$ cat src/rtl/noc_axi_pkg.sv
// Shared types for the AXI4-Lite slave responder.
//   resp_t     : AXI response codes used on BRESP/RRESP
//   wr_state_t : write-channel FSM states
//   rd_state_t : read-channel FSM states
package noc_axi_pkg;

    typedef enum logic [1:0] {
        AXI_RESP_OKAY   = 2'b00,
        AXI_RESP_SLVERR = 2'b10
    } resp_t;

    typedef enum logic {
        W_IDLE = 1'b0,
        W_RESP = 1'b1
    } wr_state_t;

    typedef enum logic {
        R_IDLE = 1'b0,
        R_RESP = 1'b1
    } rd_state_t;

endpackage

$ cat src/rtl/axil_resp_regfile.sv
// DEPTH x 32-bit register array behind the AXI4-Lite responder.
// Ports:
//   clk, rst         clock, asynchronous active-low clear (all words to 0)
//   we, widx         write enable and word index
//   wdata, wstrb     write data and byte enables (byte i written iff wstrb[i])
//   re, rhit, ridx   read strobe, address-hit flag, word index
//   rdata            registered read data; loads 0 on a strobe with rhit=0,
//                    otherwise holds its value between strobes
module axil_resp_regfile #(
    parameter int DEPTH = 16,
    parameter int IDX_W = $clog2(DEPTH)
) (
    input  logic             clk,
    input  logic             rst,
    input  logic             we,
    input  logic [IDX_W-1:0] widx,
    input  logic [31:0]      wdata,
    input  logic [3:0]       wstrb,
    input  logic             re,
    input  logic             rhit,
    input  logic [IDX_W-1:0] ridx,
    output logic [31:0]      rdata
);

    logic [31:0] mem [DEPTH];

    always_ff @(posedge clk or negedge rst) begin
        if (!rst) begin
            for (int i = 0; i < DEPTH; i++) begin
                mem[i] <= '0;
            end
        end else if (we) begin
            for (int b = 0; b < 4; b++) begin
                if (wstrb[b]) begin
                    mem[widx][8*b +: 8] <= wdata[8*b +: 8];
                end
            end
        end
    end

    // A read and a write to the same word on one edge returns the old word,
    // since the array update is non-blocking.
    always_ff @(posedge clk or negedge rst) begin
        if (!rst) begin
            rdata <= '0;
        end else if (re) begin
            rdata <= rhit ? mem[ridx] : '0;
        end
    end

endmodule

$ cat src/rtl/axil_slave_responder_mem.sv
// AXI4-Lite slave responder: word-addressed register window at BASE_ADDR.
// One outstanding write and one outstanding read, run by independent FSMs.
// Accesses outside [BASE_ADDR, BASE_ADDR+4*DEPTH) answer SLVERR; such
// writes change nothing and such reads return 0.
// Ports:
//   clk, rst                        clock, asynchronous active-low reset
//   awaddr/awprot/awvalid/awready   write address channel (awprot ignored)
//   wdata/wstrb/wvalid/wready       write data channel
//   bresp/bvalid/bready             write response channel
//   araddr/arprot/arvalid/arready   read address channel (arprot ignored)
//   rdata/rresp/rvalid/rready       read data channel
// All ready/valid outputs come straight from flops.
module axil_slave_responder_mem
    import noc_axi_pkg::*;
#(
    parameter int              ADDR_W    = 32,
    parameter int              DATA_W    = 32,
    parameter logic [ADDR_W-1:0] BASE_ADDR = 'h7000_0000,
    parameter int              DEPTH     = 16
) (
    input  logic              clk,
    input  logic              rst,
    input  logic [ADDR_W-1:0] awaddr,
    input  logic [2:0]        awprot,
    input  logic              awvalid,
    output logic              awready,
    input  logic [DATA_W-1:0] wdata,
    input  logic [3:0]        wstrb,
    input  logic              wvalid,
    output logic              wready,
    output logic [1:0]        bresp,
    output logic              bvalid,
    input  logic              bready,
    input  logic [ADDR_W-1:0] araddr,
    input  logic [2:0]        arprot,
    input  logic              arvalid,
    output logic              arready,
    output logic [DATA_W-1:0] rdata,
    output logic [1:0]        rresp,
    output logic              rvalid,
    input  logic              rready
);

    localparam int                IDX_W = $clog2(DEPTH);
    localparam logic [ADDR_W-1:0] SPAN  = ADDR_W'(4 * DEPTH);

    // ---------------- write path ----------------
    wr_state_t         wr_state, wr_state_n;
    logic              aw_held, w_held, aw_held_n, w_held_n;
    logic              awready_n, wready_n, bvalid_n, wr_commit;
    logic [ADDR_W-1:0] awaddr_q;
    logic [DATA_W-1:0] wdata_q;
    logic [3:0]        wstrb_q;
    resp_t             bresp_q;

    logic              aw_hs, w_hs, wr_hit;
    logic [ADDR_W-1:0] wr_addr, wr_off;
    logic [DATA_W-1:0] wr_data;
    logic [3:0]        wr_strb;

    assign aw_hs = awvalid & awready;
    assign w_hs  = wvalid & wready;

    // The commit edge may be the same edge that captures AW or W, so take the
    // live bus value for whichever channel is handshaking right now.
    assign wr_addr = aw_hs ? awaddr : awaddr_q;
    assign wr_data = w_hs  ? wdata  : wdata_q;
    assign wr_strb = w_hs  ? wstrb  : wstrb_q;
    assign wr_off  = wr_addr - BASE_ADDR;
    assign wr_hit  = (wr_addr >= BASE_ADDR) && (wr_off < SPAN);

    always_comb begin
        wr_state_n = wr_state;
        aw_held_n  = aw_held;
        w_held_n   = w_held;
        awready_n  = awready;
        wready_n   = wready;
        bvalid_n   = bvalid;
        wr_commit  = 1'b0;
        case (wr_state)
            W_IDLE: begin
                aw_held_n = aw_held | aw_hs;
                w_held_n  = w_held | w_hs;
                if (aw_held_n && w_held_n) begin
                    wr_commit  = 1'b1;
                    bvalid_n   = 1'b1;
                    awready_n  = 1'b0;
                    wready_n   = 1'b0;
                    wr_state_n = W_RESP;
                end else begin
                    awready_n = !aw_held_n;
                    wready_n  = !w_held_n;
                end
            end
            W_RESP: begin
                if (bready) begin
                    bvalid_n   = 1'b0;
                    aw_held_n  = 1'b0;
                    w_held_n   = 1'b0;
                    awready_n  = 1'b1;
                    wready_n   = 1'b1;
                    wr_state_n = W_IDLE;
                end
            end
            default: wr_state_n = W_IDLE;
        endcase
    end

    always_ff @(posedge clk or negedge rst) begin
        if (!rst) begin
            wr_state <= W_IDLE;
            aw_held  <= 1'b0;
            w_held   <= 1'b0;
            awready  <= 1'b0;
            wready   <= 1'b0;
            bvalid   <= 1'b0;
            bresp_q  <= AXI_RESP_OKAY;
            awaddr_q <= '0;
            wdata_q  <= '0;
            wstrb_q  <= '0;
        end else begin
            wr_state <= wr_state_n;
            aw_held  <= aw_held_n;
            w_held   <= w_held_n;
            awready  <= awready_n;
            wready   <= wready_n;
            bvalid   <= bvalid_n;
            if (aw_hs) awaddr_q <= awaddr;
            if (w_hs) begin
                wdata_q <= wdata;
                wstrb_q <= wstrb;
            end
            if (wr_commit) bresp_q <= wr_hit ? AXI_RESP_OKAY : AXI_RESP_SLVERR;
        end
    end

    assign bresp = bresp_q;

    // ---------------- read path ----------------
    rd_state_t         rd_state, rd_state_n;
    logic              arready_n, rvalid_n, rd_en, ar_hs, rd_hit;
    logic [ADDR_W-1:0] rd_off;
    resp_t             rresp_q;

    assign ar_hs  = arvalid & arready;
    assign rd_off = araddr - BASE_ADDR;
    assign rd_hit = (araddr >= BASE_ADDR) && (rd_off < SPAN);

    always_comb begin
        rd_state_n = rd_state;
        arready_n  = arready;
        rvalid_n   = rvalid;
        rd_en      = 1'b0;
        case (rd_state)
            R_IDLE: begin
                if (ar_hs) begin
                    rd_en      = 1'b1;
                    rvalid_n   = 1'b1;
                    arready_n  = 1'b0;
                    rd_state_n = R_RESP;
                end else begin
                    arready_n = 1'b1;
                end
            end
            R_RESP: begin
                if (rready) begin
                    rvalid_n   = 1'b0;
                    arready_n  = 1'b1;
                    rd_state_n = R_IDLE;
                end
            end
            default: rd_state_n = R_IDLE;
        endcase
    end

    always_ff @(posedge clk or negedge rst) begin
        if (!rst) begin
            rd_state <= R_IDLE;
            arready  <= 1'b0;
            rvalid   <= 1'b0;
            rresp_q  <= AXI_RESP_OKAY;
        end else begin
            rd_state <= rd_state_n;
            arready  <= arready_n;
            rvalid   <= rvalid_n;
            if (rd_en) rresp_q <= rd_hit ? AXI_RESP_OKAY : AXI_RESP_SLVERR;
        end
    end

    assign rresp = rresp_q;

    axil_resp_regfile #(
        .DEPTH (DEPTH),
        .IDX_W (IDX_W)
    ) u_regfile (
        .clk   (clk),
        .rst   (rst),
        .we    (wr_commit & wr_hit),
        .widx  (wr_off[IDX_W+1:2]),
        .wdata (wr_data),
        .wstrb (wr_strb),
        .re    (rd_en),
        .rhit  (rd_hit),
        .ridx  (rd_off[IDX_W+1:2]),
        .rdata (rdata)
    );

    // Protection bits and sub-word address bits carry no meaning here.
    logic unused_bits;
    assign unused_bits = ^{awprot, arprot, wr_off[1:0], rd_off[1:0]};

endmodule

$ cat config.mk
export PLATFORM = asap7
export DESIGN_NAME = axil_slave_responder_mem
export DESIGN_NICKNAME = d
export VERILOG_FILES = /design/src/rtl/noc_axi_pkg.sv /design/src/rtl/axil_resp_regfile.sv /design/src/rtl/axil_slave_responder_mem.sv
export SDC_FILE = /design/constraint.sdc
export NUM_CORES = 1
export LEC_CHECK = 0
export BUFFER_PORTS_ARGS = -buffer_cell BUFx2_ASAP7_75t_R
export CORE_ASPECT_RATIO = 1.4
export CORE_MARGIN = 1.2
export CORE_UTILIZATION = 40
export CORNER = WC
export DETAILED_ROUTE_END_ITERATION = 10
export GPL_TIMING_DRIVEN = 0
export PLACE_DENSITY = 0.56
export SYNTH_ARGS = -nofsm -noshare
export SYNTH_HDL_FRONTEND = slang
export SYNTH_SLANG_ARGS = --single-unit
export TNS_END_PERCENT = 50
$ cat constraint.sdc
# times in ps, capacitances in fF
create_clock -name clk -period 1510 [get_ports clk]
set_input_delay 226.5 -clock clk [delete_from_list [all_inputs] [get_ports clk]]
set_output_delay 226.5 -clock clk [all_outputs]
set_load 2 [all_outputs]
$ cat asap7_excerpts/config.mk
# Some lines of asap7/config.mk
# The design's config.mk overrides what is set with ?=.
export DONT_USE_CELLS          = *x1p*_ASAP7* *xp*_ASAP7*
export DONT_USE_CELLS          += SDF* ICG*
export PLACE_DENSITY ?= 0.60
export MIN_ROUTING_LAYER       ?= M2
export MIN_CLK_ROUTING_LAYER   ?= M4
export MAX_ROUTING_LAYER       ?= M7
$ cat asap7_excerpts/tech.lef
# Some lines of asap7/lef/asap7_tech_1x_201209.lef
LAYER M2
  TYPE ROUTING ;
  DIRECTION HORIZONTAL ;
  WIDTH 0.018 ;
  PITCH 0.045 0.036 ;
END M2
LAYER M3
  TYPE ROUTING ;
  DIRECTION VERTICAL ;
  PITCH 0.036 ;
  WIDTH 0.018 ;
END M3
LAYER M4
  TYPE ROUTING ;
  DIRECTION HORIZONTAL ;
  PITCH 0.048 ;
  WIDTH 0.024 ;
END M4
LAYER M5
  TYPE ROUTING ;
  DIRECTION VERTICAL ;
  PITCH 0.048 ;
  WIDTH 0.024 ;
END M5
LAYER M6
  TYPE ROUTING ;
  DIRECTION HORIZONTAL ;
  PITCH 0.064 ;
  WIDTH 0.032 ;
END M6
LAYER M7
  TYPE ROUTING ;
  DIRECTION VERTICAL ;
  PITCH 0.064 ;
  WIDTH 0.032 ;
  TYPE ROUTING ;
  DIRECTION VERTICAL ;
END M7
# Some lines of asap7/lef/asap7sc7p5t_28_R_1x_220121a.lef
SITE asap7sc7p5t
  CLASS CORE ;
  SIZE 0.054 BY 0.270 ;
END asap7sc7p5t
$ cat asap7_excerpts/setRC.tcl
# Some lines of asap7/setRC.tcl
# Resistance in kohm and capacitance in fF, per um of wire. Final timing uses extracted values instead.
set_layer_rc -layer M2 -resistance 4.62311E-02 -capacitance 1.84542E-01
set_layer_rc -layer M3 -resistance 3.63251E-02 -capacitance 1.53955E-01
set_layer_rc -layer M4 -resistance 2.03083E-02 -capacitance 1.89434E-01
set_layer_rc -layer M5 -resistance 1.93005E-02 -capacitance 1.71593E-01
set_layer_rc -layer M6 -resistance 1.18619E-02 -capacitance 1.76146E-01
set_layer_rc -layer M7 -resistance 1.25311E-02 -capacitance 1.47030E-01
set_wire_rc -signal -resistance 3.23151E-02 -capacitance 1.73323E-01
set_wire_rc -clock -resistance 5.13971E-02 -capacitance 1.44549E-01
$ cat asap7_excerpts/cells.lib
/* An excerpt, not the whole library; the values are those that the flow read. It holds, for a
   selection of cell families, the type with the most instances after synthesis of run 1. It also
   covers part of the worst setup path after layout of run 1. Delay tables are given for some arcs
   of that path. Of an arc's conditions, only those that set its delay on the path are kept. All
   files have the units and conditions of the first. Everything else is left out. */
/* asap7/lib/NLDM/asap7sc7p5t_AO_RVT_SS_nldm_211120.lib.gz */
library (asap7sc7p5t_AO_RVT_SS_nldm_211120) {
  delay_model : table_lookup;
  capacitive_load_unit (1,ff);
  leakage_power_unit : "1pW";
  time_unit : "1ps";
  voltage_unit : "1V";
  input_threshold_pct_fall : 50;
  input_threshold_pct_rise : 50;
  nom_temperature : 100;
  nom_voltage : 0.63;
  output_threshold_pct_fall : 50;
  output_threshold_pct_rise : 50;
  slew_lower_threshold_pct_fall : 10;
  slew_lower_threshold_pct_rise : 10;
  slew_upper_threshold_pct_fall : 90;
  slew_upper_threshold_pct_rise : 90;
  operating_conditions (PVT_0P63V_100C) {
    process : 1;
    temperature : 100;
    voltage : 0.63;
  }
  cell (AO21x1_ASAP7_75t_R) {
    area : 0.08748;
    leakage_power () {
      value : 1595.57;
    }
    pin (Y) {
      direction : output;
      function : "(A1 * A2) + (B)";
      max_capacitance : 46.08;
    }
    pin (A1) {
      direction : input;
      capacitance : 0.514506;
    }
    pin (A2) {
      direction : input;
      capacitance : 0.528252;
    }
    pin (B) {
      direction : input;
      capacitance : 0.529141;
    }
  }
}
/* asap7/lib/NLDM/asap7sc7p5t_INVBUF_RVT_SS_nldm_220122.lib.gz */
library (asap7sc7p5t_INVBUF_RVT_SS_nldm_211120) {
  lu_table_template (delay_template_7x7_x1) {
    variable_1 : input_net_transition;
    variable_2 : total_output_net_capacitance;
  }
  cell (BUFx2_ASAP7_75t_R) {
    area : 0.0729;
    pin (Y) {
      direction : output;
      function : "A";
      max_capacitance : 92.16;
      timing () {
        related_pin : "A";
        timing_sense : positive_unate;
        timing_type : combinational;
        cell_fall (delay_template_7x7_x1) {
          index_1 ("5, 10, 20, 40, 80, 160, 320");
          index_2 ("1.44, 2.88, 5.76, 11.52, 23.04, 46.08, 92.16");
          values ( \
            "27.6902, 32.3373, 40.2369, 54.6986, 82.7959, 138.678, 250.223", \
            "29.3422, 33.9744, 41.8852, 56.3616, 84.4575, 140.361, 251.908", \
            "32.9584, 37.607, 45.5072, 60.0092, 88.1342, 144.035, 255.588", \
            "39.9892, 44.6455, 52.5143, 66.8659, 94.9252, 150.788, 262.339", \
            "51.0861, 56.051, 64.2226, 78.8034, 106.827, 162.144, 273.686", \
            "65.5947, 71.0918, 79.6918, 94.6481, 122.853, 178.479, 288.892", \
            "84.2326, 90.3932, 99.7744, 115.247, 143.56, 199.475, 310.949" \
          );
        }
      }
    }
    pin (A) {
      direction : input;
      capacitance : 0.5065;
    }
  }
  cell (INVx1_ASAP7_75t_R) {
    area : 0.04374;
    leakage_power () {
      value : 707.158;
    }
    pin (Y) {
      direction : output;
      function : "!A";
      max_capacitance : 46.08;
    }
    pin (A) {
      direction : input;
      capacitance : 0.578766;
    }
  }
}
/* asap7/lib/NLDM/asap7sc7p5t_OA_RVT_SS_nldm_211120.lib.gz */
library (asap7sc7p5t_OA_RVT_SS_nldm_211120) {
  lu_table_template (delay_template_7x7_x1) {
    variable_1 : input_net_transition;
    variable_2 : total_output_net_capacitance;
  }
  cell (OA21x2_ASAP7_75t_R) {
    area : 0.10206;
    leakage_power () {
      value : 2495.68;
    }
    pin (Y) {
      direction : output;
      function : "(A1 * B) + (A2 * B)";
      max_capacitance : 92.16;
      timing () {
        related_pin : "B";
        timing_sense : positive_unate;
        timing_type : combinational;
        when : "(A1 * !A2)";
        cell_rise (delay_template_7x7_x1) {
          index_1 ("5, 10, 20, 40, 80, 160, 320");
          index_2 ("1.44, 2.88, 5.76, 11.52, 23.04, 46.08, 92.16");
          values ( \
            "31.3748, 37.1879, 47.3201, 66.2706, 103.404, 177.302, 324.842", \
            "32.7354, 38.5181, 48.6489, 67.6206, 104.745, 178.646, 326.18", \
            "35.238, 41.0318, 51.1656, 70.1338, 107.277, 181.18, 328.713", \
            "40.1875, 45.9779, 56.11, 75.0625, 112.223, 186.125, 333.661", \
            "48.4416, 54.4008, 64.7197, 83.7389, 120.904, 194.813, 342.381", \
            "60.4605, 66.692, 77.1917, 96.3661, 133.995, 207.638, 355.171", \
            "77.876, 84.6309, 95.6108, 115.022, 152.373, 226.569, 374.313" \
          );
        }
      }
    }
    pin (A1) {
      direction : input;
      capacitance : 0.513005;
    }
    pin (A2) {
      direction : input;
      capacitance : 0.542924;
    }
    pin (B) {
      direction : input;
      capacitance : 0.531608;
    }
  }
}
/* asap7/lib/NLDM/asap7sc7p5t_SEQ_RVT_SS_nldm_220123.lib */
library (asap7sc7p5t_SEQ_RVT_SS_nldm_220123) {
  cell (DFFASRHQNx1_ASAP7_75t_R) {
    area : 0.37908;
    leakage_power () {
      value : 4004.39;
    }
    pin (QN) {
      direction : output;
      function : "IQN";
      max_capacitance : 46.08;
    }
    pin (CLK) {
      direction : input;
      capacitance : 0.433982;
    }
    pin (D) {
      direction : input;
      capacitance : 0.527811;
    }
    pin (RESETN) {
      direction : input;
      capacitance : 0.704025;
    }
    pin (SETN) {
      direction : input;
      capacitance : 1.02641;
    }
    ff (IQN,IQNN) {
      clear : "!SETN";
      clocked_on : "CLK";
      next_state : "!D";
      preset : "!RESETN";
    }
  }
}
/* asap7/lib/NLDM/asap7sc7p5t_SIMPLE_RVT_SS_nldm_211120.lib.gz */
library (asap7sc7p5t_SIMPLE_RVT_SS_nldm_211120) {
  lu_table_template (delay_template_7x7_x1) {
    variable_1 : input_net_transition;
    variable_2 : total_output_net_capacitance;
  }
  cell (OR5x1_ASAP7_75t_R) {
    area : 0.11664;
    pin (Y) {
      direction : output;
      function : "(A) + (B) + (C) + (D) + (E)";
      max_capacitance : 46.08;
      timing () {
        related_pin : "D";
        timing_sense : positive_unate;
        timing_type : combinational;
        cell_fall (delay_template_7x7_x1) {
          index_1 ("5, 10, 20, 40, 80, 160, 320");
          index_2 ("0.72, 1.44, 2.88, 5.76, 11.52, 23.04, 46.08");
          values ( \
            "69.546, 76.6316, 87.8139, 105.88, 136.812, 193.92, 305.612", \
            "70.6704, 77.7571, 88.9359, 107.023, 137.926, 195.044, 306.767", \
            "72.6214, 79.7066, 90.896, 108.955, 139.894, 196.992, 308.696", \
            "75.9131, 82.9926, 94.1743, 112.245, 143.154, 200.287, 311.997", \
            "81.584, 88.6694, 99.8168, 117.873, 148.839, 205.947, 317.661", \
            "89.0666, 96.4455, 108.16, 126.682, 158.154, 215.469, 327.197", \
            "99.0578, 106.962, 119.133, 138.457, 170.528, 228.652, 341.015" \
          );
        }
      }
    }
    pin (A) {
      direction : input;
      capacitance : 0.483058;
    }
    pin (B) {
      direction : input;
      capacitance : 0.434739;
    }
    pin (C) {
      direction : input;
      capacitance : 0.433194;
    }
    pin (D) {
      direction : input;
      capacitance : 0.434474;
    }
    pin (E) {
      direction : input;
      capacitance : 0.47167;
    }
  }
}
======== Word-level counts from Yosys, hierarchy flattened ========
Index checks and enable logic that the tools add are counted.
operators by class
  add/subtract/negate cells ............... 2
  magnitude comparators ................... 7
  eq/ne operators ......................... 4
  mux-type cells .......................... 52
  bitwise logic cells ..................... 10
  reductions and logical operators ........ 8
operator list
  cell                                                                            number
  512-bit 2-to-1 mux                                                              7
  512-bit bitwise mux                                                             4
  32-bit demux with 4-bit select                                                  4
  32-bit 2-to-1 mux                                                               6
  32-bit binary-select mux with 4-bit select                                      1
  32-bit by 31-bit >= comparator with 1-bit output (second input constant)        2
  32-bit by 7-bit less-than comparator with 1-bit output (second input constant)  2
  32-bit by 31-bit subtractor with 32-bit output (second input constant)          2
  24-bit 2-to-1 mux                                                               1
  1-bit case mux with 2 select lines                                              9
  16-bit 2-to-1 mux                                                               1
  1-bit 2-to-1 mux                                                                15
  5-bit >= comparator (second input constant)                                     2
  4-bit NOT with 5-bit output                                                     2
  8-bit 2-to-1 mux                                                                1
  2-bit inequality test (second input constant)                                   4
  5-bit by 1-bit less-than comparator with 1-bit output (second input constant)   1
  1-bit bitwise AND                                                               4
  1-bit logical AND                                                               4
  2-bit 2-to-1 mux                                                                2
  4-bit 2-to-1 mux                                                                1
  2-bit AND reduction                                                             2
  1-bit logical NOT                                                               2
  1-bit NOT                                                                       2
  1-bit bitwise OR                                                                2
word-level totals
  register bits after elaboration ......... 625
  output and inout bits ................... 41
  word-level logic and storage cells ...... 114

======== Depth between registers and ports, before layout ========
Gate-level depths: netlist of run 1.
  depth after elaboration ................. 19
  mapped depth ............................ 10
  mapped depth without buffers ............ 6

======== By module ========
Synthesis of run 1 repeated with hierarchy kept, for this count alone.
second synthesis, totals
  cell total of the unflattened synthesis .. 3163
  area, all modules ....................... 476.124 µm²
modules (own cells, without submodules)
  module                    times used  cells each  area an instance (µm²)
  axil_resp_regfile         1           2863        426.800
  axil_slave_responder_mem  1           300         49.324

======== Worst setup path after synthesis of run 1 ========
No wires, ideal clock.
  path type ............................... input -> register
  start point ............................. input awaddr[11]
  end point ............................... register u_regfile.mem[191] in the netlist's numbering
  arrival ................................. 664.2 ps
  path slack .............................. 833.9 ps
  stages .................................. 9
  path buffers ............................ 3
  path through ............................ OR4x1 > OR5x1 > OR2x2 > AO221x1 > BUFx6f > BUFx3 > OR5x1 > BUFx3 > OA21x2
on the way
  word-level cells in the longest chain between the ends .. 5
RTL lines
  what                                                    RTL line                         source
  start: declaration                                      axil_slave_responder_mem.sv:23   input logic [ADDR_W-1:0] awaddr,
  32-bit 2-to-1 mux *                                     n/a
  32-bit by 31-bit subtractor with 32-bit output          axil_slave_responder_mem.sv:69   assign wr_off = wr_addr - BASE_ADDR;
  32-bit by 7-bit less-than comparator with 1-bit output  axil_slave_responder_mem.sv:70   assign wr_hit = (wr_addr >= BASE_ADDR) && (wr_off < SPAN);
  1-bit logical AND *                                     axil_slave_responder_mem.sv:70
  1-bit bitwise AND *                                     axil_slave_responder_mem.sv:198  .we (wr_commit & wr_hit),
  end signal: indexed assignment                          axil_resp_regfile.sv:35          mem[widx][8*b +: 8] <= wdata[8*b +: 8];
  end: declaration                                        axil_resp_regfile.sv:25          logic [31:0] mem [DEPTH];
Mark *: on every way between the ends. The rest lies on a longest branch, timed or not.
A chain may end at the register's enable or synchronous reset.

======== Worst setup path in the final report of run 1 ========
  start point ............................. input awvalid
  end point ............................... register u_regfile.mem[25] in the netlist's numbering
on the way
  word-level cells in the longest chain between the ends .. 16
RTL lines
  what                                               RTL line                        source
  start: declaration                                 axil_slave_responder_mem.sv:25  input logic awvalid,
  1-bit bitwise AND *                                axil_slave_responder_mem.sv:61  assign aw_hs = awvalid & awready;
  32-bit 2-to-1 mux                                  n/a
  32-bit by 31-bit subtractor with 32-bit output     axil_slave_responder_mem.sv:69
  4-bit NOT with 5-bit output (implied by the code)  axil_resp_regfile.sv:35
  32-bit demux with 4-bit select                     axil_resp_regfile.sv:35
  512-bit bitwise mux                                axil_resp_regfile.sv:35
  512-bit 2-to-1 mux                                 axil_resp_regfile.sv:34         if (wstrb[b]) begin
  512-bit 2-to-1 mux                                 axil_resp_regfile.sv:32         end else if (we) begin
  512-bit bitwise mux                                axil_resp_regfile.sv:35
  512-bit 2-to-1 mux                                 axil_resp_regfile.sv:34
  512-bit 2-to-1 mux                                 axil_resp_regfile.sv:32
  512-bit bitwise mux                                axil_resp_regfile.sv:35
  512-bit 2-to-1 mux                                 axil_resp_regfile.sv:34
  512-bit 2-to-1 mux                                 axil_resp_regfile.sv:32
  512-bit bitwise mux                                axil_resp_regfile.sv:35
  512-bit 2-to-1 mux                                 axil_resp_regfile.sv:34
Mark *: on every way between the ends. The rest lies on a longest branch, timed or not. The select of a mux whose other input is x is not followed.

======== The excerpt's cells in the synthesized netlist of run 1 ========
cells by type
  cell type         number  area (µm²)
  OA21x2            676     68.993
  AO21x1            647     56.600
  DFFASRHQNx1       621     235.409
  INVx1             577     25.238
  BUFx2             292     21.287
  OR5x1             69      8.048
  other types (22)  828     82.844
  total             3710    498.417

======== Slew, load and delay along the final worst setup path of run 1 ========
With extracted wires. A load is pins plus wire; the timer also models wire resistance, so a delay can differ from the table's value at that load.
start of the path
  path type ............................... input -> register
  arrival at the input port ............... 226.5 ps
arcs
  cell type  timing arc  transitions   wire delay to the input (ps)  slew at the input (ps)  fanout  output load (fF)  cell delay (ps)  output arrival (ps)
  BUFx2      A to Y      rise to rise  0.0                           0.1                     6       5.74              37.1             263.7
  INVx2      A to Y      rise to fall  0.7                           47.9                    8       6.64              35.7             300.1
  BUFx2      A to Y      fall to fall  1.2                           43.6                    10      6.65              54.9             356.2
  OR5x1      D to Y      fall to fall  1.0                           42.8                    1       1.26              81.5             438.8
  OAI21x1    B to Y      fall to rise  0.1                           32.0                    1       0.55              14.8             453.7
  BUFx2      A to Y      rise to rise  0.0                           30.9                    10      10.72             61.3             515.0
  BUFx2      A to Y      rise to rise  5.3                           89.3                    10      7.72              69.3             589.6
  AND5x1     B to Y      rise to rise  1.9                           64.6                    8       9.93              123.9            715.4
  AO21x1     A2 to Y     rise to rise  8.4                           164.7                   1       0.62              52.8             776.6
  OA21x2     B to Y      rise to rise  0.0                           20.0                    1       0.61              31.9             808.5
at the end point
  arrival ................................. 808.6 ps
  required time ........................... 1610.8 ps
  path slack .............................. 802.2 ps

==> impl_metrics.tcl, run 1 <==
set metrics [dict create \
    whs_path_depth 1 \
    timing.fmax_mhz 1410 \
    cellPowerDensity_nw_per_um2 1510 \
    clock-root-buffer "BUFx8" \
    first_global_vias 33500 \
    crit_type "in2reg" \
    grt_first_pass_wirelength_um 23900 \
    mostFrequentLayoutCell "OA21x2" \
    post-cts-setup-buffers 0 \
    cts_made_buffers 37 \
    final_util_pct 45.8 \
    fin_crit_sh_pct 46.9 \
    min_to "bvalid$_DFFE_PN0P_" \
    core-area_sq_um 1240 \
    hp-start "bvalid$_DFFE_PN0P_" \
    clockBufferDepth 3 \
    top_usage_layer "M3" \
    worst_pin_slew_ps 212 \
    gp_congestion 0.614 \
    synth_cells 3710 \
    swShare_pct 41.7 \
    clk_latency_ps 141 \
    dr.pass1.iters 4 \
    yosys.area_share.simple_pct 11.5 \
    power_frac_comb_pct 33.6 \
    drt_iter0_drc 1103 \
    routed_via_density 8.13 \
    die_h_um 44.2 \
    rr_endpoint "u_regfile.mem[349]$_DFFE_PN0P_" \
    arrival_ps 809 \
    pwr-share-seq_pct 32.9 \
    layout.nets 4633 \
    drtAntennaViolNets 0 \
    pin_count 154 \
    vias 40100 \
    use_m3_pct 33.0 \
    synth_fa_ha_area_share_pct 0 \
    maxSlewViolCount 0 \
    holdBufCountCts 0 \
    p_leak_nw 6200 \
    use_m4_pct 3.63 \
    routedWlPerCell_um 3.57 \
    synth.distinct_cells 28 \
    post-route-min-period_ps 708 \
    internal-power_w 0.000493 \
    cp-end-kind "flip-flop" \
    grt_max_degree 67 \
    hold_class "reg2reg" \
    grt.m2_usage_pct 29.5 \
    ys_seq_area_share_pct 47.2 \
    synth_comb_area_leader "compound AO/OA/AOI/OAI gates" \
    fin_worst_skew_ps 16.7 \
    tritoncts "done" \
    drc 0 \
    outcome "finished, final reports clean" \
    wirelength_um 17600 \
    fin_cells 4929 \
    synth_area_sq_um 498 \
    dieArea_sq_um 1420 \
    start_util_pct 40.3 \
    rsz0062_at_grt "false" \
    die-width_um 32.2 \
    p_sw_w 0.000358 \
    synth_compound_area_share_pct 30.6 \
    maxCapViolCount 0 \
    setup_viol 0 \
    clock_sinks 621 \
    max-slew-margin-rel_pct 33.9 \
    grt_usage_pct 14.4 \
    dp_cells 4867 \
    cts_resized 0 \
    overflow 0 \
    final_hold_viol_count 0 \
    synth_xor_area_share_pct 0 \
    hpwl_um 13300 \
    final_cell_mix "676 x OA21x2, 647 x AO21x1, 621 x DFFASRHQNx1, 621 x TIEHIx1, 577 x INVx1" \
    worst_r2r_path_depth 10 \
    vdd_ir_drop_max_mv 0.874 \
    synth_seq_cells 621 \
    rows 154 \
    clk_pin_slew_worst_paths_ps 23 \
    yosys_warnings 1 \
    drive_gt1_share_pct 31.5 \
    n_antenna_cell 0 \
    critical_path.max_fanout 10 \
    cp_data_required_time_ps 1611 \
    area_growth_pct 13.6 \
    io_buffers 139 \
    rrSetupSlack_ps 821 \
    r2r-start "awready$_DFFE_PN0P_" \
    critPathLaunchType "input port" \
    pwr-share-clk_pct 33.5 \
    cts_max_level 2 \
    avgSynthCellArea_sq_um 0.134 \
]
final cells by class:
| type | instances | area (sq um) |
|---|---|---|
| Buffer | 364 | 27.8 |
| Clock buffer | 54 | 13.4 |
| Clock inverter | 8 | 0.904 |
| Fill cell | 6781 | 671 |
| Inverter | 580 | 25.4 |
| Multi-Input combinational cell | 2143 | 210 |
| Sequential cell | 621 | 235 |
| Tap cell | 386 | 11.3 |
| Tie cell | 623 | 27.3 |
| Timing Repair Buffer | 150 | 15.0 |
registers in the layout, summed over array words and instances (netlist names), 4 cells and up:
name / flops
awaddr_q: 30
u_regfile.mem: 512
u_regfile.rdata: 32
wdata_q: 32
wstrb_q: 4
power by group through the flow:
stage	combinational, W	sequential [W]	clock, W
6_report	0.000288	0.000282	0.000287
5_1_grt	0.000293	0.000283	0.000298
4_1_cts	0.000282	0.000282	0.000287
3_5_place_dp	0.000282	0.000287	0
3_3_place_gp	0.000278	0.000289	0
2_1_floorplan	0.000192	0.000286	0
metrics by stage:
step	cell area, sq um	power, W	setup TNS, ps	hold slack (ps)	setup WS, ps
after floorplan	526	0.000478	0	79.9	834
after global placement	547	0.000567	-502016	83.1	-912
after detailed placement	552	0.000569	0	85.5	685
after CTS	566	0.000852	0	85.3	827
after global routing	566	0.000874	0	83.1	802
final	566	0.000857	0	84.6	802
synthesized netlist by cell type:
cell type | instances | area, sq um
OA211x2 | 129 | 15.0
OR3x1 | 13 | 1.14
AND3x1 | 2 | 0.175
BUFx2 | 292 | 21.3
OA21x2 | 676 | 69.0
AND2x2 | 41 | 3.59
NAND2x1 | 301 | 26.3
TIEHIx1 | 1 | 0.0437
NOR2x1 | 42 | 3.67
INVx4 | 1 | 0.0875
INVx1 | 577 | 25.2
AO221x1 | 33 | 4.81
OR4x1 | 53 | 5.41
BUFx6f | 3 | 0.437
AOI22x1 | 3 | 0.437
AND5x1 | 65 | 7.58
AOI21x1 | 5 | 0.583
AO21x1 | 647 | 56.6
OAI21x1 | 16 | 1.87
OR2x2 | 4 | 0.350
OR5x1 | 69 | 8.05
AO32x1 | 32 | 3.73
AND4x1 | 9 | 0.919
BUFx3 | 69 | 6.04
OA33x2 | 3 | 0.437
INVx2 | 2 | 0.117
TIELOx1 | 1 | 0.0437
DFFASRHQNx1 | 621 | 235
kinds of logic after synthesis:
logic type      after synthesis
flops                       621
simple gates                599
buf+inv                     944
other cells                   2
compound gates             1544
layer usage:
layer | routed length (um) | vias up
M1 | - | 13600
M2 | 5680 | 23400
M3 | 9490 | 2839
M4 | 1830 | 272
M5 | 595 | 4
M6 | 0 | 2
M7 | 14 | -
critical path, cell delays in order:
cell     delay (ps)
BUFx2            37
INVx2            36
BUFx2            55
OR5x1            82
OAI21x1          15
BUFx2            61
BUFx2            69
AND5x1          124
AO21x1           53
OA21x2           32
how the worst max path moves through the flow:
stage | start | endpoint | slack, ps | depth (start not counted)
after CTS | awaddr[11] | u_regfile.mem[349]$_DFFE_PN0P_ | 827 | 10
after floorplan | awaddr[11] | u_regfile.mem[191]$_DFFE_PN0P_ | 834 | 9
after global placement | rst | u_regfile.mem[3]$_DFFE_PN0P_ | -912 | 1
final | awvalid | u_regfile.mem[25]$_DFFE_PN0P_ | 802 | 10
after global routing | awready$_DFFE_PN0P_ | u_regfile.mem[349]$_DFFE_PN0P_ | 802 | 10
after detailed placement | awaddr[11] | u_regfile.mem[347]$_DFFE_PN0P_ | 685 | 10
(Power assumes the default switching activity.)
==> inputs of run 2 (changes only) <==
--- a/config.mk
+++ b/config.mk
@@ -12,7 +12,7 @@
 export CORNER = WC
 export DETAILED_ROUTE_END_ITERATION = 10
 export GPL_TIMING_DRIVEN = 0
-export PLACE_DENSITY = 0.56
+export PLACE_DENSITY = 0.58
 export SYNTH_ARGS = -nofsm -noshare
 export SYNTH_HDL_FRONTEND = slang
 export SYNTH_SLANG_ARGS = --single-unit
==> constraint.sdc (replaced) <==
# times in ps, capacitances in fF
create_clock -name clk -period 600 [get_ports clk]
set_input_delay 90 -clock clk [delete_from_list [all_inputs] [get_ports clk]]
set_output_delay 90 -clock clk [all_outputs]
set_load 2 [all_outputs]
==> run 2 against run 1 <==
  * The run now ends with setup timing unresolved
  * Hold slack got worse by 75 ps
  * Setup slack worse by 810 ps
  * Sequential share of layout area decreased by 1.4 points
  * Core utilization is 1.5 points higher
  * Non-clock buffer count up 47
  * First-iteration DRC count decreased by 9.9%
  * Register-to-register slack worse by 830 ps
==> impl_metrics.tcl, run 2 (same netlist as run 1, synthesis figures left out) <==
set metrics [dict create \
    dr.pass1.iters 6 \
    placed_area_sq_um 552 \
    arrival_ps 732 \
    drive_gt1_share_pct 33.7 \
    cp_cell_sequence "BUFx6f, INVx5, AND2x4, OA33x2, OR4x1, BUFx6f, BUFx4f, OR5x1, BUFx6f, OA21x2" \
    hp-start "awaddr[12]" \
    vias 40500 \
    worst_pin_slew_ps 214 \
    pin_count 154 \
    fin_cells 4982 \
    cp-end-kind "flip-flop" \
    critPathLaunchType "flip-flop" \
    whs_path_depth 3 \
    r2r-start "awready$_DFFE_PN0P_" \
    path_buf_inv 5 \
    grt_usage_pct 14.2 \
    io_buffers 139 \
    dp_cells 4867 \
    dr_wl_m4_um 1790 \
    n_antenna_cell 0 \
    min_to "awaddr_q[12]$_DFF_PN0_" \
    rrSetupSlack_ps -9 \
    dieArea_sq_um 1420 \
    max-slew-margin-rel_pct 33.3 \
    final_cell_mix "676 x OA21x2, 647 x AO21x1, 621 x DFFASRHQNx1, 621 x TIEHIx1, 577 x INVx1" \
    wirelength_um 17300 \
    timing.fmax_mhz 1640 \
    layout.nets 4680 \
    rsz0062_at_grt "true" \
    grt_max_degree 68 \
    finalPower_w 0.00225 \
    die-width_um 32.2 \
    clockBufferDepth 3 \
    routed_via_density 8.13 \
    critPathMostFrequentCell "BUFx6f" \
    grt_first_pass_wirelength_um 23800 \
    fin_crit_sh_pct 101 \
    largest_reg_flops 512 \
    rr_endpoint "u_regfile.mem[58]$_DFFE_PN0P_" \
    critPathTopFamily "simple AND/OR/NAND/NOR gates" \
    routedWlPerCell_um 3.48 \
    pre_cts_ws_ps -80.4 \
    drc 0 \
    crit_type "reg2reg" \
    fin_ws_ps -8.59 \
    final_hold_viol_count 0 \
    post-route-min-period_ps 609 \
    clock-root-buffer "BUFx8" \
    final_area_sq_um 585 \
    setup_viol 66 \
    top_regs "u_regfile.mem (512), u_regfile.rdata (32), wdata_q (32)" \
    hpwl_um 13100 \
    fin_worst_skew_ps 15.4 \
    cts_made_buffers 37 \
    overflow 0 \
    hold_class "in2reg" \
    start_util_pct 40.3 \
    clock_sinks 621 \
    wl_m3_um 9320 \
    gp_congestion 0.633 \
    clk_pin_slew_worst_paths_ps 25 \
    tritoncts "done" \
    die_h_um 44.2 \
    maxSlewViolCount 0 \
    outcome "finished with violations" \
    cts_max_level 2 \
    drt_iter0_drc 994 \
    vdd_ir_drop_max_mv 2.78 \
    drtAntennaViolNets 0 \
    violations "setup timing" \
    cp_data_required_time_ps 724 \
    critical_path.max_fanout 10 \
    worst_r2r_path_depth 10 \
    slowest_stage "OR5x1" \
    critical-path-max-stage-delay_ps 93 \
    core-area_sq_um 1240 \
    clk_latency_ps 144 \
    maxCapViolCount 0 \
    m2_length_um 5600 \
    first_global_vias 34000 \
    cellPowerDensity_nw_per_um2 3850 \
    p_leak_nw 6500 \
    area_growth_pct 17.5 \
    rows 154 \
    mostFrequentLayoutCell "OA21x2" \
    final_util_pct 47.3 \
    regMostFlops "u_regfile.mem" \
]
## run 2: changes by cell type in the layout (fill, tap and decap cells not counted), sizes merged
cell,previous run,this run
BUF,568,620
INV,587,589
CKINVDC,1,0
## run 2: what timing repair did
| item | in CTS | in global routing |
|---|---|---|
| pin swaps | 15 | 26 |
| setup buffers | 6 | 3 |
| hold buffers | 33 | 6 |
| endpoints found under the setup margin | 496 | 476 |
| endpoints found under the hold margin | 73 | 6 |
## run 2: area by class of cell
type	instances	area, sq um
fillers	6605	652
flip-flops and latches	621	235
multi-input cells	2143	221
plain buffers	363	30.9
tie cells	623	27.3
inverters	580	25.5
repair buffers	198	18.4
clock buffers	59	15.2
well taps	386	11.3
clock inverters	9	0.904
## run 2: how the worst max path moves through the flow
stage,startpoint,endpoint,slack [ps],cells past startpoint
after floorplan,awaddr[11],u_regfile.mem[191]$_DFFE_PN0P_,60,9
after global placement,rst,u_regfile.mem[35]$_DFFE_PN0P_,-1664,1
after detailed placement,awvalid,u_regfile.mem[19]$_DFFE_PN0P_,-80,10
after CTS,awready$_DFFE_PN0P_,u_regfile.mem[148]$_DFFE_PN0P_,-2,10
after global routing,awready$_DFFE_PN0P_,u_regfile.mem[58]$_DFFE_PN0P_,-12,10
final,awready$_DFFE_PN0P_,u_regfile.mem[58]$_DFFE_PN0P_,-9,10
## run 2: routing by layer
layer | vias up | part of all wire [%] | global-route usage, %
M4 | 274 | 10 | 2.91
M7 | - | 0 | 0
M1 | 13700 | - | -
M6 | 2 | 0.012 | 0
M5 | 4 | 3.7 | 3.37
M2 | 23700 | 32 | 30.1
M3 | 2901 | 54 | 32.2
## run 2: through the flow
step	setup TNS, ps	hold slack, ps
final	-181	9.89
after global routing	-1483	0.413
after CTS	-28.2	0.0349
after detailed placement	-29408	84.5
after global placement	-1004070	84.4
after floorplan	0	61.8
## run 2: report_power, final
group | internal [W] | switching [W]
clock | 0.000420 | 0.000362
sequential | 0.000666 | 0.0000405
combinational | 0.000222 | 0.000535
## run 2: worst register-to-register path, stage by stage (launching register included)
cell and delay (ps):
DFFASRHQNx1 88, BUFx6f 39, INVx5 19, AND2x4 40
OA33x2 64, OR4x1 75, BUFx6f 42, BUFx4f 39
OR5x1 93, BUFx6f 46, OA21x2 44
